--- src/rtl/putc_uart_tx_pkg.sv ---
`default_nettype none
// ============================================================================
// Module   : pkg_uart
// Purpose  : Shared types and default constants for the putc UART output
//            stage: serialiser state encoding, default baud divisor, default
//            character buffer depth and the character width.
// Ports    : none (package)
// Revision : 1.0 - initial release
// ============================================================================
package pkg_uart;

  // 12 MHz system clock / 115200 baud.
  localparam int UART_CLKS_PER_BIT = 104;
  localparam int UART_FIFO_DEPTH   = 16;

  // Character width; matches the byte width of the CPU data memory.
  localparam int RAM_BYTE = 8;

  typedef enum logic [1:0] {
    UART_IDLE  = 2'd0,
    UART_START = 2'd1,
    UART_DATA  = 2'd2,
    UART_STOP  = 2'd3
  } state_t;

endpackage
`default_nettype wire

--- src/rtl/putc_uart_tx_if.sv ---
`default_nettype none
// ============================================================================
// Module   : putc_uart_tx_if
// Purpose  : Bundles the control-unit facing push port and the status/line
//            outputs of the putc UART output stage.
// Signals  : putc      - one-cycle push strobe
//            putc_char - character to push
//            full      - character buffer full
//            idle      - buffer empty and serialiser idle
//            overflow  - sticky, a push was dropped
//            tx        - UART line, idle high
// Modports : master (control unit / top level), slave (UART output stage)
// Revision : 1.0 - initial release
// ============================================================================
interface putc_uart_tx_if
  import pkg_uart::*;
#(
  parameter int DATA_W = RAM_BYTE
) ();

  logic              putc;
  logic [DATA_W-1:0] putc_char;
  logic              full;
  logic              idle;
  logic              overflow;
  logic              tx;

  modport master (
    output putc,
    output putc_char,
    input  full,
    input  idle,
    input  overflow,
    input  tx
  );

  modport slave (
    input  putc,
    input  putc_char,
    output full,
    output idle,
    output overflow,
    output tx
  );

endinterface
`default_nettype wire

--- src/rtl/putc_uart_tx_byte_fifo.sv ---
`default_nettype none
// ============================================================================
// Module   : byte_fifo
// Purpose  : Synchronous single-clock FIFO. The head entry is presented
//            combinationally on pop_data; a pop advances past it.
//            Pushes into a full FIFO and pops from an empty one are ignored.
// Ports    : clk, rst    - clock, synchronous active-high reset
//            push        - write push_data at the tail
//            push_data   - data to write
//            pop         - discard the head entry
//            pop_data    - current head entry
//            count       - number of stored entries (0..DEPTH)
// Revision : 1.0 - initial release
// ============================================================================
module byte_fifo #(
  parameter int DEPTH  = 16,
  parameter int DATA_W = 8
) (
  input  logic                       clk,
  input  logic                       rst,
  input  logic                       push,
  input  logic [DATA_W-1:0]          push_data,
  input  logic                       pop,
  output logic [DATA_W-1:0]          pop_data,
  output logic [$clog2(DEPTH):0]     count
);

  localparam int PTR_W = $clog2(DEPTH);
  localparam int CNT_W = PTR_W + 1;
  localparam logic [CNT_W-1:0] C_CNT_FULL = CNT_W'(DEPTH);

  logic [DATA_W-1:0] r_mem [DEPTH];
  logic [PTR_W-1:0]  r_head;
  logic [PTR_W-1:0]  r_tail;
  logic [CNT_W-1:0]  r_count;
  logic              w_do_push;
  logic              w_do_pop;

  assign w_do_push = push && (r_count != C_CNT_FULL);
  assign w_do_pop  = pop  && (r_count != '0);

  // DEPTH is a power of two, so pointer wrap is the natural rollover.
  always_ff @(posedge clk) begin
    if (rst) begin
      r_head  <= '0;
      r_tail  <= '0;
      r_count <= '0;
    end else begin
      if (w_do_push) begin
        r_tail <= r_tail + PTR_W'(1);
      end
      if (w_do_pop) begin
        r_head <= r_head + PTR_W'(1);
      end
      case ({w_do_push, w_do_pop})
        2'b10:   r_count <= r_count + CNT_W'(1);
        2'b01:   r_count <= r_count - CNT_W'(1);
        default: r_count <= r_count;
      endcase
    end
  end

  // Storage is not reset: entries outside head..tail are never observed.
  always_ff @(posedge clk) begin
    if (w_do_push) begin
      r_mem[r_tail] <= push_data;
    end
  end

  assign pop_data = r_mem[r_head];
  assign count    = r_count;

endmodule
`default_nettype wire

--- src/rtl/putc_uart_tx.sv ---
`default_nettype none
// ============================================================================
// Module   : putc_uart_tx
// Purpose  : Buffers characters from PUTC instructions and serialises them
//            as 8N1 UART frames. Back-to-back frames have no idle gap.
// Ports    : clk           - system clock
//            rst           - synchronous active-high reset
//            bus (slave)   - putc / putc_char push port,
//                            full / idle / overflow status, tx line
// Revision : 1.0 - initial release
// ============================================================================
module putc_uart_tx
  import pkg_uart::*;
#(
  parameter int CLKS_PER_BIT = UART_CLKS_PER_BIT,
  parameter int FIFO_DEPTH   = UART_FIFO_DEPTH,
  parameter int DATA_W       = RAM_BYTE
) (
  input  logic          clk,
  input  logic          rst,
  putc_uart_tx_if.slave bus
);

  localparam int CNT_W  = $clog2(FIFO_DEPTH) + 1;
  localparam int BAUD_W = $clog2(CLKS_PER_BIT);
  localparam int BIT_W  = $clog2(DATA_W);
  localparam logic [CNT_W-1:0]  C_CNT_FULL  = CNT_W'(FIFO_DEPTH);
  localparam logic [BAUD_W-1:0] C_BAUD_LAST = BAUD_W'(CLKS_PER_BIT - 1);
  localparam logic [BIT_W-1:0]  C_BIT_LAST  = BIT_W'(DATA_W - 1);

  state_t            r_state;
  state_t            w_state_next;
  logic [BAUD_W-1:0] r_baud_cnt;
  logic [BIT_W-1:0]  r_bit_cnt;
  logic [DATA_W-1:0] r_shift;
  logic [DATA_W-1:0] w_shift_next;
  logic              r_tx;
  logic              w_tx_next;
  logic              r_overflow;
  logic [CNT_W-1:0]  w_count;
  logic [DATA_W-1:0] w_pop_data;
  logic              w_pop;
  logic              w_push;
  logic              w_full;
  logic              w_empty;
  logic              w_baud_done;
  logic              w_last_bit;

  // --------------------------------------------------------------------------
  // Character buffer
  // --------------------------------------------------------------------------
  // full comes from the registered count, so a pop in the same cycle cannot
  // make room for a push that arrives while the buffer is full.
  assign w_full  = (w_count == C_CNT_FULL);
  assign w_empty = (w_count == '0);
  assign w_push  = bus.putc && !w_full;

  byte_fifo #(
    .DEPTH  (FIFO_DEPTH),
    .DATA_W (DATA_W)
  ) u_fifo (
    .clk       (clk),
    .rst       (rst),
    .push      (w_push),
    .push_data (bus.putc_char),
    .pop       (w_pop),
    .pop_data  (w_pop_data),
    .count     (w_count)
  );

  // --------------------------------------------------------------------------
  // Serialiser FSM: state register
  // --------------------------------------------------------------------------
  always_ff @(posedge clk) begin
    if (rst) begin
      r_state <= UART_IDLE;
    end else begin
      r_state <= w_state_next;
    end
  end

  assign w_baud_done = (r_baud_cnt == C_BAUD_LAST);
  assign w_last_bit  = (r_bit_cnt == C_BIT_LAST);

  // --------------------------------------------------------------------------
  // Serialiser FSM: next state and pop decision
  // --------------------------------------------------------------------------
  always_comb begin
    w_state_next = r_state;
    w_pop        = 1'b0;
    case (r_state)
      UART_IDLE: begin
        if (!w_empty) begin
          w_pop        = 1'b1;
          w_state_next = UART_START;
        end
      end
      UART_START: begin
        if (w_baud_done) begin
          w_state_next = UART_DATA;
        end
      end
      UART_DATA: begin
        if (w_baud_done && w_last_bit) begin
          w_state_next = UART_STOP;
        end
      end
      UART_STOP: begin
        // Chain straight into the next start bit when more is queued.
        if (w_baud_done) begin
          if (!w_empty) begin
            w_pop        = 1'b1;
            w_state_next = UART_START;
          end else begin
            w_state_next = UART_IDLE;
          end
        end
      end
      default: begin
        w_state_next = UART_IDLE;
      end
    endcase
  end

  // --------------------------------------------------------------------------
  // Serialiser FSM: outputs
  // tx is registered from the next state so the line changes in the same
  // cycle the state does: a pop at cycle N gives a start bit from N+1.
  // --------------------------------------------------------------------------
  always_comb begin
    w_shift_next = r_shift;
    if (w_pop) begin
      w_shift_next = w_pop_data;
    end else if ((r_state == UART_DATA) && w_baud_done) begin
      w_shift_next = r_shift >> 1;
    end

    w_tx_next = 1'b1;
    case (w_state_next)
      UART_START: w_tx_next = 1'b0;
      UART_DATA:  w_tx_next = w_shift_next[0];
      default:    w_tx_next = 1'b1;
    endcase
  end

  always_ff @(posedge clk) begin
    if (rst) begin
      r_shift <= '0;
      r_tx    <= 1'b1;
    end else begin
      r_shift <= w_shift_next;
      r_tx    <= w_tx_next;
    end
  end

  // --------------------------------------------------------------------------
  // Baud and bit counters
  // Every state exit out of START/DATA/STOP coincides with w_baud_done, so
  // clearing on w_baud_done also starts each new state at zero.
  // --------------------------------------------------------------------------
  always_ff @(posedge clk) begin
    if (rst) begin
      r_baud_cnt <= '0;
      r_bit_cnt  <= '0;
    end else begin
      if ((r_state == UART_IDLE) || w_baud_done) begin
        r_baud_cnt <= '0;
      end else begin
        r_baud_cnt <= r_baud_cnt + BAUD_W'(1);
      end

      if (r_state != UART_DATA) begin
        r_bit_cnt <= '0;
      end else if (w_baud_done) begin
        r_bit_cnt <= r_bit_cnt + BIT_W'(1);
      end
    end
  end

  // --------------------------------------------------------------------------
  // Sticky overflow: set by any push presented while full.
  // --------------------------------------------------------------------------
  always_ff @(posedge clk) begin
    if (rst) begin
      r_overflow <= 1'b0;
    end else if (bus.putc && w_full) begin
      r_overflow <= 1'b1;
    end
  end

  assign bus.full     = w_full;
  assign bus.idle     = w_empty && (r_state == UART_IDLE);
  assign bus.overflow = r_overflow;
  assign bus.tx       = r_tx;

endmodule
`default_nettype wire

--- src/flat_wrapper.sv ---
// flat-port wrapper written by rule: the top's interface ports become plain ports
module putc_uart_tx_flat import pkg_uart::*;
#(
  parameter int CLKS_PER_BIT = UART_CLKS_PER_BIT,
  parameter int FIFO_DEPTH   = UART_FIFO_DEPTH,
  parameter int DATA_W       = RAM_BYTE
)
  (clk, rst, bus_putc, bus_putc_char, bus_full, bus_idle, bus_overflow, bus_tx);
  putc_uart_tx_if #(.DATA_W(DATA_W)) bus_i ();
  input  logic clk;
  input  logic rst;
  input wire logic [$bits(bus_i.putc)-1:0] bus_putc;
  input wire logic [$bits(bus_i.putc_char)-1:0] bus_putc_char;
  output wire logic [$bits(bus_i.full)-1:0] bus_full;
  output wire logic [$bits(bus_i.idle)-1:0] bus_idle;
  output wire logic [$bits(bus_i.overflow)-1:0] bus_overflow;
  output wire logic [$bits(bus_i.tx)-1:0] bus_tx;
  assign bus_i.putc = bus_putc;
  assign bus_i.putc_char = bus_putc_char;
  assign bus_full = bus_i.full;
  assign bus_idle = bus_i.idle;
  assign bus_overflow = bus_i.overflow;
  assign bus_tx = bus_i.tx;
  putc_uart_tx #(.CLKS_PER_BIT(CLKS_PER_BIT), .FIFO_DEPTH(FIFO_DEPTH), .DATA_W(DATA_W)) u_core (.clk(clk), .rst(rst), .bus(bus_i));
endmodule
--- config.mk ---
export PLATFORM = asap7
export DESIGN_NAME = putc_uart_tx_flat
export DESIGN_NICKNAME = d
export VERILOG_FILES = /design/src/rtl/putc_uart_tx_pkg.sv /design/src/rtl/putc_uart_tx_if.sv /design/src/rtl/putc_uart_tx_byte_fifo.sv /design/src/rtl/putc_uart_tx.sv /design/src/flat_wrapper.sv
export SDC_FILE = /design/constraint.sdc
export NUM_CORES = 1
export LEC_CHECK = 0
export BUFFER_PORTS_ARGS = -buffer_cell BUFx2_ASAP7_75t_R
export CORE_UTILIZATION = 56
export CORNER = TC
export CTS_CLUSTER_DIAMETER = 5
export CTS_CLUSTER_SIZE = 20
export DETAILED_ROUTE_END_ITERATION = 10
export PLACE_DENSITY = 0.77
export SLEW_MARGIN = 0
export SYNTH_ARGS = -nofsm -noshare
export SYNTH_HDL_FRONTEND = slang
export SYNTH_SLANG_ARGS = --single-unit
--- constraint.sdc ---
# times in ps, capacitances in fF
create_clock -name clk -period 366 [get_ports clk]
set_clock_uncertainty 20 [all_clocks]
set_input_delay 18.3 -clock clk [delete_from_list [all_inputs] [get_ports clk]]
set_output_delay 18.3 -clock clk [all_outputs]
set_load 2 [all_outputs]
==> impl_metrics.env, run 1 <==
export IMPL_finalNonFillerCells=1054
export IMPL_globalRouteTotalUtil_pct=9.46
export IMPL_synth_cells=901
export IMPL_comb_power_share_pct=34.6
export IMPL_antenna_diode_count=0
export IMPL_achievable_clock_frequency_mhz=2850
export IMPL_fraction_of_layout_cells_with_a_size_suffix_above_1_pct=24.2
export IMPL_fp_dieW_um=16.2
export IMPL_layout_filler_cells=1021
export IMPL_die_y_um=16.2
export IMPL_number_of_buffers_inserted_to_repair_setup_after_cts=0
export IMPL_timing_critical_path_fanout_max=4
export IMPL_tritoncts_num_sinks=167
export IMPL_initial_core_util_pct=56.7
export IMPL_synthesis_yosys_warnings=1
export IMPL_route_m4_wl_um=192
export IMPL_cts_clk_slew_worst_paths_ps=16
export IMPL_cts_htree_levels=4
export IMPL_sw_frac_of_total_pct=31.5
export IMPL_utilization_pct=62.3
export IMPL_async_flop_share_pct=0
export IMPL_drc_errors=0
export IMPL_critPathMaxStageDelay_ps=58
export IMPL_slew_viol_final=0
export IMPL_final_nets=949
export IMPL_layout_commonest_cell="DFFHQNx1"
export IMPL_wirelength_m2_um=821
export IMPL_postLayoutSetupSlackWorst_ps=15.1
export IMPL_io_pins=15
export IMPL_reg_area_sq_um=48.7
export IMPL_placementRows=52
export IMPL_place_inst=982
export IMPL_clock_tree_from_tritoncts="done"
export IMPL_root_buffer="BUFx4"
export IMPL_final_min_period_over_clock_period_pct=95.9
export IMPL_port_buffers=14
export IMPL_drt_wirelength_um=1990
export IMPL_setup_viol=0
export IMPL_worst_slew_pin_transition_ps=163
export IMPL_syn_avg_cell_area_sq_um=0.125
export IMPL_hold_class="input pin to flip-flop"
export IMPL_timing_critical_path_slowest_stage_cell="DFFHQNx1"
export IMPL_grt_pass1_wl_um=3200
export IMPL_p_sw_uw=645
export IMPL_placedInstanceArea_sq_um=115
export IMPL_pin_count_of_the_biggest_net_entering_global_routing=45
export IMPL_detailedPlacementHpwl_um=1280
export IMPL_cts_buffer_depth=2
export IMPL_cts_buffers_inserted=17
export IMPL_power_mw=2.05
export IMPL_postSynthRegisterBits=167
export IMPL_synth_cell_type_count=27
export IMPL_synth_net_count=913
export IMPL_core_area_sq_um=199
export IMPL_die_area_sq_um=262
export IMPL_insertion_delay_ps=85
export IMPL_timing_max_cap_violations=0
export IMPL_timing_setup_critical_path_class="flip-flop to flip-flop"
export IMPL_rsz_0062_raised_after_global_routing="no"
export IMPL_outcome="finished, final reports clean"
export IMPL_synth_top_cell_by_area="DFFHQNx1"
export IMPL_start_kind="flip-flop"
export IMPL_gp_routability_congestion=0.600
export IMPL_layout_area_overhead_vs_synth_pct=9.91
export IMPL_overall_overflow_remaining_after_global_route=0
export IMPL_dr_first_iter_drc_count=261
export IMPL_setup_worst_path_end_class="flip-flop"
export IMPL_most_common_layout_cells="DFFHQNx1 (166), NOR2x1 (134), AO21x1 (131), INVx1 (87), NAND2x1 (75)"
export IMPL_m3_wire_len_um=924
export IMPL_power_per_cell_area_nw_per_um2=16500
export IMPL_hold_viol=0
export IMPL_vdd_drop_max_uv=6340
export IMPL_cts_repair_resized=0
export IMPL_placement_setup_worst_slack_ps=15.1
export IMPL_total_leakage_power_nw=114
export IMPL_synth_main_ff_cell="DFFHQNx1"
export IMPL_area_taken_by_multi_input_logic_gates_sq_um=55.1
export IMPL_fin_crit_ps=351
export IMPL_drt_pass1_iter_count=4
export IMPL_synth_cell_area_sq_um=113
export IMPL_ys_seq_area_share_pct=43.2
export IMPL_drt_antenna_violating_nets=0
export IMPL_avgViaCountPerCell=7.15
export IMPL_cp_data_arrival_time_ps=400
export IMPL_final_design_area_no_fill_sq_um=124
export IMPL_detailroute_via_count=7540
export IMPL_cp_cell_sequence="OR3x1 -> OR5x1 -> AOI211x1 -> AND2x4 -> FAx1 -> INVx1 -> AND5x1 -> OAI21x1 -> AOI21x1"
export IMPL_power_share_sequential_pct=40.0
export IMPL_via_count_of_the_first_global_routing_pass=6733
export IMPL_timing_critical_path_required_ps=415
export IMPL_clkPwrFrac_pct=25.3
export IMPL_timing_max_slew_rel_slack_pct=49.0
export IMPL_yosys_top_cells_area="DFFHQNx1 (43%), NOR2x1 (10%), AO21x1 (10%)"
export IMPL_synth_top_cell_area_share_pct=43.2
export IMPL_internal_power_mw=1.40
export IMPL_wire_per_inst_um=1.89
[routing by layer]
| layer | global-route usage (%) | vias to the layer above | share of wire [%] |
|---|---|---|---|
| M4 | 2.63 | 41 | 9.6 |
| M3 | 18.0 | 375 | 46 |
| M2 | 23.1 | 4052 | 41 |
| M5 | 2.58 | 0 | 2.7 |
| M6 | 0 | 0 | 0 |
| M1 | - | 3072 | - |
| M7 | 0 | - | 0 |
[worst max-delay path: cells and delay by family (launching register included)]
family	cells	cell delay, ps
adders and majority gates	1	23
DFF	1	58
AOI/OAI and AO/OA	3	52
buffers and inverters	1	22
and+or+nand+nor	4	161
[state kept, by name (all words and copies together) (netlist names), named ones only]
signal / flops
u_core.r_shift: 8
u_core.u_fifo.r_tail: 4
u_core.bus.overflow: 1
u_core.r_baud_cnt: 7
u_core.u_fifo.count: 5
u_core.r_state: 2
u_core.u_fifo.r_head: 4
u_core.u_fifo.r_mem: 128
u_core.bus.tx: 1
u_core.r_bit_cnt: 3
[logic make-up (layout without fill, tap and decap cells)]
| logic type | Yosys count | after routing | share of synthesized area [%] |
|---|---|---|---|
| compound gates | 227 | 227 | 20.2 |
| xor+xnor | 11 | 11 | 1.57 |
| fa+ha+maj | 1 | 1 | 0.181 |
| buf+inv | 155 | 204 | 7.91 |
| flops | 167 | 167 | 43.2 |
| simple gates | 340 | 340 | 26.9 |
[final timing paths]
kind	from	to	slack (ps)	cells after the start
setup / recovery	u_core.r_baud_cnt[2]$_SDFF_PP0_	u_core.u_fifo.count[4]$_SDFFE_PP0P_	15	9
setup reg to reg	u_core.r_baud_cnt[2]$_SDFF_PP0_	u_core.u_fifo.count[4]$_SDFFE_PP0P_	15	9
hold reg to reg	u_core.r_baud_cnt[2]$_SDFF_PP0_	u_core.r_baud_cnt[2]$_SDFF_PP0_	45	2
hold / removal	bus_putc	u_core.bus.overflow$_SDFFE_PP0P_	11	6
[final cells by class]
class / count / area share, %
Clock inverter: 8 / 1.02
Tap cell: 104 / 2.45
Inverter: 87 / 3.07
Multi-Input combinational cell: 579 / 44.5
Sequential cell: 167 / 39.4
Timing Repair Buffer: 85 / 5.51
Clock buffer: 24 / 4.08
[stage by stage]
stage,hold WS [ps],setup TNS [ps]
3_3_place_gp,27.8,0
4_1_cts,7.89,0
5_1_grt,7.75,0
2_1_floorplan,6.50,-65.7
3_5_place_dp,27.4,0
6_report,10.5,0
[Yosys cell counts, drive strengths merged (2+ instances only)]
cell type  number
AND2           18
AND3           36
AND4            8
AND5            6
AO21          131
AOI21           4
AOI211          2
BUF            68
DFFHQN        167
INV            87
NAND2          75
NOR2          134
OA21            5
OA211          72
OAI21          11
OR2             3
OR3            52
OR4             5
OR5             2
XNOR2           5
XOR2            6
[power groups by stage]
stage | combinational (mW) | sequential (mW) | clock [mW]
after floorplan | 0.625 | 0.829 | 0
after detailed placement | 0.699 | 0.839 | 0
after global placement | 0.694 | 0.839 | 0
after CTS | 0.708 | 0.821 | 0.523
final | 0.709 | 0.820 | 0.519
after global routing | 0.744 | 0.826 | 0.539
[what timing repair did]
item,in CTS,in global routing
setup endpoints to repair,0,0
endpoints found under the hold margin,139,0
hold buffers,40,0
Note: power is estimated with default switching activity, not from simulation.
==> inputs of run 2 (changes only) <==
- PLACE_DENSITY: 0.77 -> 0.88
==> run 2 against run 1 <==
Effect of this change: cell count unchanged; clock power decreased by 7.9%; worst setup slack got worse by 6.2 ps; register-to-register slack got worse by 6 ps; hold slack got worse by 2.8 ps; sequential cell count unchanged; non-clock buffer count increased by 1; utilization decreased by 0.23 points; critical path type unchanged; critical endpoint is now u_core.u_fifo.count[0]$_SDFFE_PP0P_; largest cell class unchanged; largest power group unchanged; highest routed layer unchanged.
==> impl_metrics.env, run 2 (same netlist as run 1, synthesis figures left out) <==
export IMPL_outcome="finished, final reports clean"
export IMPL_power_per_cell_area_nw_per_um2=16400
export IMPL_vdd_drop_max_uv=5770
export IMPL_wire_per_inst_um=1.90
export IMPL_timing_critical_path_required_ps=417
export IMPL_worst_slew_pin_transition_ps=157
export IMPL_cts_buffer_depth=2
export IMPL_placedInstanceArea_sq_um=114
export IMPL_timing_max_slew_rel_slack_pct=50.9
export IMPL_root_buffer="BUFx4"
export IMPL_layout_area_overhead_vs_synth_pct=9.49
export IMPL_initial_core_util_pct=56.7
export IMPL_die_area_sq_um=262
export IMPL_pin_count_of_the_biggest_net_entering_global_routing=61
export IMPL_port_buffers=14
export IMPL_start_kind="flip-flop"
export IMPL_core_area_sq_um=199
export IMPL_drt_antenna_violating_nets=0
export IMPL_achievable_clock_frequency_mhz=2800
export IMPL_timing_critical_path_fanout_max=12
export IMPL_largest_reg_flops=128
export IMPL_dr_first_iter_drc_count=227
export IMPL_top_regs="u_core.u_fifo.r_mem (128), u_core.r_shift (8), u_core.r_baud_cnt (7)"
export IMPL_setup_viol=0
export IMPL_timing_setup_critical_path_class="flip-flop to flip-flop"
export IMPL_layout_commonest_cell="DFFHQNx1"
export IMPL_globalRouteTotalUtil_pct=9.51
export IMPL_cts_clk_slew_worst_paths_ps=17
export IMPL_slew_viol_final=0
export IMPL_gp_routability_congestion=0.605
export IMPL_via_count_of_the_first_global_routing_pass=6770
export IMPL_worst_r2r_path_depth=8
export IMPL_critical_path_reg2reg_startpoint="u_core.r_baud_cnt[1]$_SDFF_PP0_"
export IMPL_total_leakage_power_nw=113
export IMPL_final_nets=950
export IMPL_fraction_of_layout_cells_with_a_size_suffix_above_1_pct=24.2
export IMPL_overall_overflow_remaining_after_global_route=0
export IMPL_cts_buffers_inserted=17
export IMPL_final_design_area_no_fill_sq_um=123
export IMPL_area_taken_by_multi_input_logic_gates_sq_um=55.1
export IMPL_hold_viol=0
export IMPL_fp_dieW_um=16.2
export IMPL_place_inst=979
export IMPL_drc_errors=0
export IMPL_finalNonFillerCells=1054
export IMPL_layout_filler_cells=926
export IMPL_cts_repair_resized=0
export IMPL_setup_worst_path_end_class="flip-flop"
export IMPL_detailroute_via_count=7640
export IMPL_tritoncts_num_sinks=167
export IMPL_timing_max_cap_violations=0
export IMPL_worst_hold_depth=6
export IMPL_regMostFlops="u_core.u_fifo.r_mem"
export IMPL_crit_path_from="u_core.r_baud_cnt[1]$_SDFF_PP0_"
export IMPL_reg_area_sq_um=48.7
export IMPL_hold_class="input pin to flip-flop"
export IMPL_avgViaCountPerCell=7.25
export IMPL_antenna_diode_count=0
export IMPL_insertion_delay_ps=88
export IMPL_io_pins=15
export IMPL_fin_crit_ps=357
export IMPL_cp_data_arrival_time_ps=409
export IMPL_drt_wirelength_um=2000
export IMPL_die_y_um=16.2
export IMPL_placementRows=52
export IMPL_clock_tree_from_tritoncts="done"
export IMPL_final_min_period_over_clock_period_pct=97.6
export IMPL_cts_htree_levels=4
export IMPL_detailedPlacementHpwl_um=1260
export IMPL_grt_pass1_wl_um=3240
export IMPL_most_common_layout_cells="DFFHQNx1 (166), NOR2x1 (134), AO21x1 (131), INVx1 (87), NAND2x1 (75)"
export IMPL_worst_hold_startpoint="bus_putc"
export IMPL_drt_pass1_iter_count=4
## run 2: final timing paths
kind	to	slack [ps]
hold / removal	u_core.bus.overflow$_SDFFE_PP0P_	8
setup / recovery	u_core.u_fifo.count[0]$_SDFFE_PP0P_	9
hold reg to reg	u_core.r_baud_cnt[2]$_SDFF_PP0_	45
setup reg to reg	u_core.u_fifo.count[0]$_SDFFE_PP0P_	9
## run 2: per-layer routing
layer	GRT usage [%]	wire length, um	vias to the layer above
M4	2.79	252	26
M7	0	0	-
M1	-	-	3073
M3	19.0	983	471
M5	1.88	22	0
M2	22.7	744	4070
M6	0	0	0
## run 2: where the power goes
| part | internal, mW | switching, mW |
|---|---|---|
| Sequential | 0.737 | 0.0834 |
| Combinational | 0.380 | 0.346 |
| Clock | 0.260 | 0.218 |
| Total | 1.38 | 0.647 |
## run 2: what timing repair did
item	4_1_cts	5_1_grt
hold buffers	41	0
setup buffers	0	3
hold endpoints to repair	139	0
endpoints found under the setup margin	0	1
## run 2: cell type report
class	count	area share [%]
tap	104	2.46
sequential	167	39.5
timing repair buffer	86	5.64
multi-input combinational	579	44.7
clock inverter	10	1.16
clock buffer	21	3.48
inverter	87	3.09
## run 2: worst max-delay path: stages, from the launching register on
cell and delay (ps):
DFFHQNx1 60, OR3x1 36, OR5x1 57, AOI211x1 27
BUFx3 24, BUFx3 26, XNOR2x2 44, XNOR2x2 30
AND2x2 19
## run 2: per-stage QoR
| step | setup TNS (ps) | power (mW) | utilization (%) | hold WS (ps) | setup WS, ps |
|---|---|---|---|---|---|
| floorplan | -65.7 | 1.45 | - | 6.50 | -38.6 |
| global placement | 0 | 1.53 | 57.6 | 26.5 | 17.2 |
| detailed placement | 0 | 1.54 | 57.6 | 26.7 | 9.90 |
| CTS | 0 | 2.02 | 61.9 | 5.74 | 10.1 |
| global route | -0.294 | 2.08 | 62.1 | 7.70 | -0.294 |
| finish | 0 | 2.02 | 62.1 | 7.76 | 8.85 |
==> inputs of run 3 (changes only) <==
- MAX_ROUTING_LAYER: unset -> M5
==> run 3 against run 2 <==
Effect of this change: hold slack worse by 5.8 ps; cell area down 0.61%; via count down 1.0%; sequential cell count unchanged; non-clock buffer count down 4; global-route usage up 2.7 points; cell count down 0.38%; clock power about the same; first-iteration DRC count down 13%; critical path type unchanged; critical endpoint is now u_core.u_fifo.r_mem[8][6]$_DFFE_PP_.
==> impl_metrics.env, run 3 (same netlist as run 1, synthesis figures left out) <==
export IMPL_outcome="finished, final reports clean"
export IMPL_final_min_period_over_clock_period_pct=95.6
export IMPL_crit_path_frequent_cell="BUFx3"
export IMPL_hold_viol=0
export IMPL_cts_clk_slew_worst_paths_ps=17
export IMPL_timing_critical_path_required_ps=424
export IMPL_wirelength_m2_um=759
export IMPL_initial_core_util_pct=56.7
export IMPL_setup_tns_ps=0
export IMPL_start_kind="flip-flop"
export IMPL_cp_top_family="buffers and inverters"
export IMPL_power_mw=2.01
export IMPL_cts_buffers_inserted=17
export IMPL_drt_pass1_iter_count=4
export IMPL_hold_class="input pin to flip-flop"
export IMPL_critPathMaxStageDelay_ps=64
export IMPL_tritoncts_num_sinks=167
export IMPL_clock_tree_from_tritoncts="done"
export IMPL_core_area_sq_um=199
export IMPL_layout_filler_cells=942
export IMPL_largest_reg_flops=128
export IMPL_power_per_cell_area_nw_per_um2=16400
export IMPL_port_buffers=14
export IMPL_worst_slew_pin_transition_ps=162
export IMPL_timing_critical_path_fanout_max=16
export IMPL_route_m4_wl_um=229
export IMPL_timing_critical_path_slowest_stage_cell="DFFHQNx1"
export IMPL_drt_wirelength_um=1980
export IMPL_cts_buffer_depth=2
export IMPL_timing_max_cap_violations=0
export IMPL_most_common_layout_cells="DFFHQNx1 (166), NOR2x1 (134), AO21x1 (131), INVx1 (87), NAND2x1 (75)"
export IMPL_area_taken_by_multi_input_logic_gates_sq_um=55.1
export IMPL_avgViaCountPerCell=7.20
export IMPL_die_area_sq_um=262
export IMPL_cts_repair_resized=0
export IMPL_rsz_0062_raised_after_global_routing="no"
export IMPL_detailedPlacementHpwl_um=1240
export IMPL_timing_setup_critical_path_class="flip-flop to flip-flop"
export IMPL_achievable_clock_frequency_mhz=2860
export IMPL_worstPathBufferInverterCount=4
export IMPL_globalRouteTotalUtil_pct=12.2
export IMPL_setup_worst_path_end_class="flip-flop"
export IMPL_pin_count_of_the_biggest_net_entering_global_routing=61
export IMPL_vdd_drop_max_uv=6460
export IMPL_layout_commonest_cell="DFFHQNx1"
export IMPL_cts_htree_levels=4
export IMPL_die_y_um=16.2
export IMPL_final_nets=946
export IMPL_reg_area_sq_um=48.7
export IMPL_via_count_of_the_first_global_routing_pass=6834
export IMPL_cp_data_arrival_time_ps=408
export IMPL_slew_viol_final=0
export IMPL_fin_crit_ps=350
export IMPL_drc_errors=0
export IMPL_finalNonFillerCells=1050
export IMPL_fraction_of_layout_cells_with_a_size_suffix_above_1_pct=23.9
export IMPL_dr_first_iter_drc_count=198
export IMPL_overall_overflow_remaining_after_global_route=0
export IMPL_top_regs="u_core.u_fifo.r_mem (128), u_core.r_shift (8), u_core.r_baud_cnt (7)"
export IMPL_layout_area_overhead_vs_synth_pct=8.82
export IMPL_fp_dieW_um=16.2
export IMPL_antenna_diode_count=0
export IMPL_gp_routability_congestion=0.630
export IMPL_setup_viol=0
export IMPL_timing_max_slew_rel_slack_pct=49.3
export IMPL_wire_per_inst_um=1.89
export IMPL_drt_antenna_violating_nets=0
export IMPL_grt_pass1_wl_um=3190
export IMPL_m3_wire_len_um=967
export IMPL_detailroute_via_count=7561
export IMPL_insertion_delay_ps=85
export IMPL_cp_cell_sequence="AND4x1 -> BUFx3 -> AOI21x1 -> BUFx3 -> AND4x1 -> BUFx3 -> NOR2x1 -> AO21x1 -> BUFx2"
export IMPL_place_inst=979
export IMPL_placementRows=52
export IMPL_io_pins=15
export IMPL_regMostFlops="u_core.u_fifo.r_mem"
export IMPL_total_leakage_power_nw=112
export IMPL_root_buffer="BUFx4"
## run 3: cell types whose count changed in the layout (fill, tap and decap cells not counted)
cell / delta
BUFx10: +1
BUFx2: -1
BUFx6f: -1
CKINVDCx5p33: -1
CKINVDCx6p67: -1
INVx3: -1
## run 3: report_power, final
part           internal, mW  switching (mW)  leakage [nW]  total (mW)
registers             0.737          0.0836          36.6       0.821
clock network         0.271           0.208          7.72       0.479
logic                 0.369           0.343          68.0       0.712
total                  1.38           0.635           112        2.01
## run 3: per-stage QoR
| stage | hold WS [ps] | instance area [sq um] | util (%) | worst slack, ps |
|---|---|---|---|---|
| after floorplan | 6.50 | 113 | - | -38.6 |
| after global placement | 26.6 | 114 | 57.5 | 16.6 |
| after detailed placement | 27.0 | 114 | 57.5 | 10.5 |
| after CTS | 0.231 | 122 | 61.6 | 13.7 |
| after global routing | 0.537 | 123 | 61.7 | 5.51 |
| final | 1.99 | 123 | 61.7 | 16.0 |
## run 3: layer usage
| metal | part of all wire (%) | track usage (%) | vias up |
|---|---|---|---|
| M6 | 0 | - | 0 |
| M4 | 12 | 2.29 | 31 |
| M5 | 1.2 | 1.89 | 0 |
| M1 | - | - | 3065 |
| M7 | 0 | - | - |
| M3 | 49 | 19.0 | 414 |
| M2 | 38 | 22.3 | 4051 |
## run 3: cell type report
| cell class | instances | area share, % |
|---|---|---|
| Clock buffer | 24 | 3.78 |
| Clock inverter | 7 | 0.559 |
| Inverter | 87 | 3.11 |
| Multi-Input combinational cell | 579 | 44.9 |
| Sequential cell | 167 | 39.8 |
| Tap cell | 104 | 2.48 |
| Timing Repair Buffer | 82 | 5.38 |
## run 3: path summary, 6_finish.rpt
path,slack [ps],to,start,depth (start not counted)
setup / recovery,16,u_core.u_fifo.r_mem[8][6]$_DFFE_PP_,u_core.u_fifo.count[1]$_SDFFE_PP0P_,9
hold / removal,2,u_core.u_fifo.count[2]$_SDFFE_PP0P_,rst,6
setup reg to reg,16,u_core.u_fifo.r_mem[8][6]$_DFFE_PP_,u_core.u_fifo.count[1]$_SDFFE_PP0P_,9
hold reg to reg,45,u_core.r_baud_cnt[2]$_SDFF_PP0_,u_core.r_baud_cnt[2]$_SDFF_PP0_,2
## run 3: repair_timing
action,CTS,global route
setup buffers,0,2
hold buffers,38,0
hold endpoints to repair,137,0
endpoints found under the setup margin,0,1
## run 3: worst reg2reg max path, stage delays in order (launching register included)
cell	delay, ps
DFFHQNx1	64
AND4x1	30
BUFx3	24
AOI21x1	34
BUFx3	39
AND4x1	34
BUFx3	36
NOR2x1	21
AO21x1	23
BUFx2	19
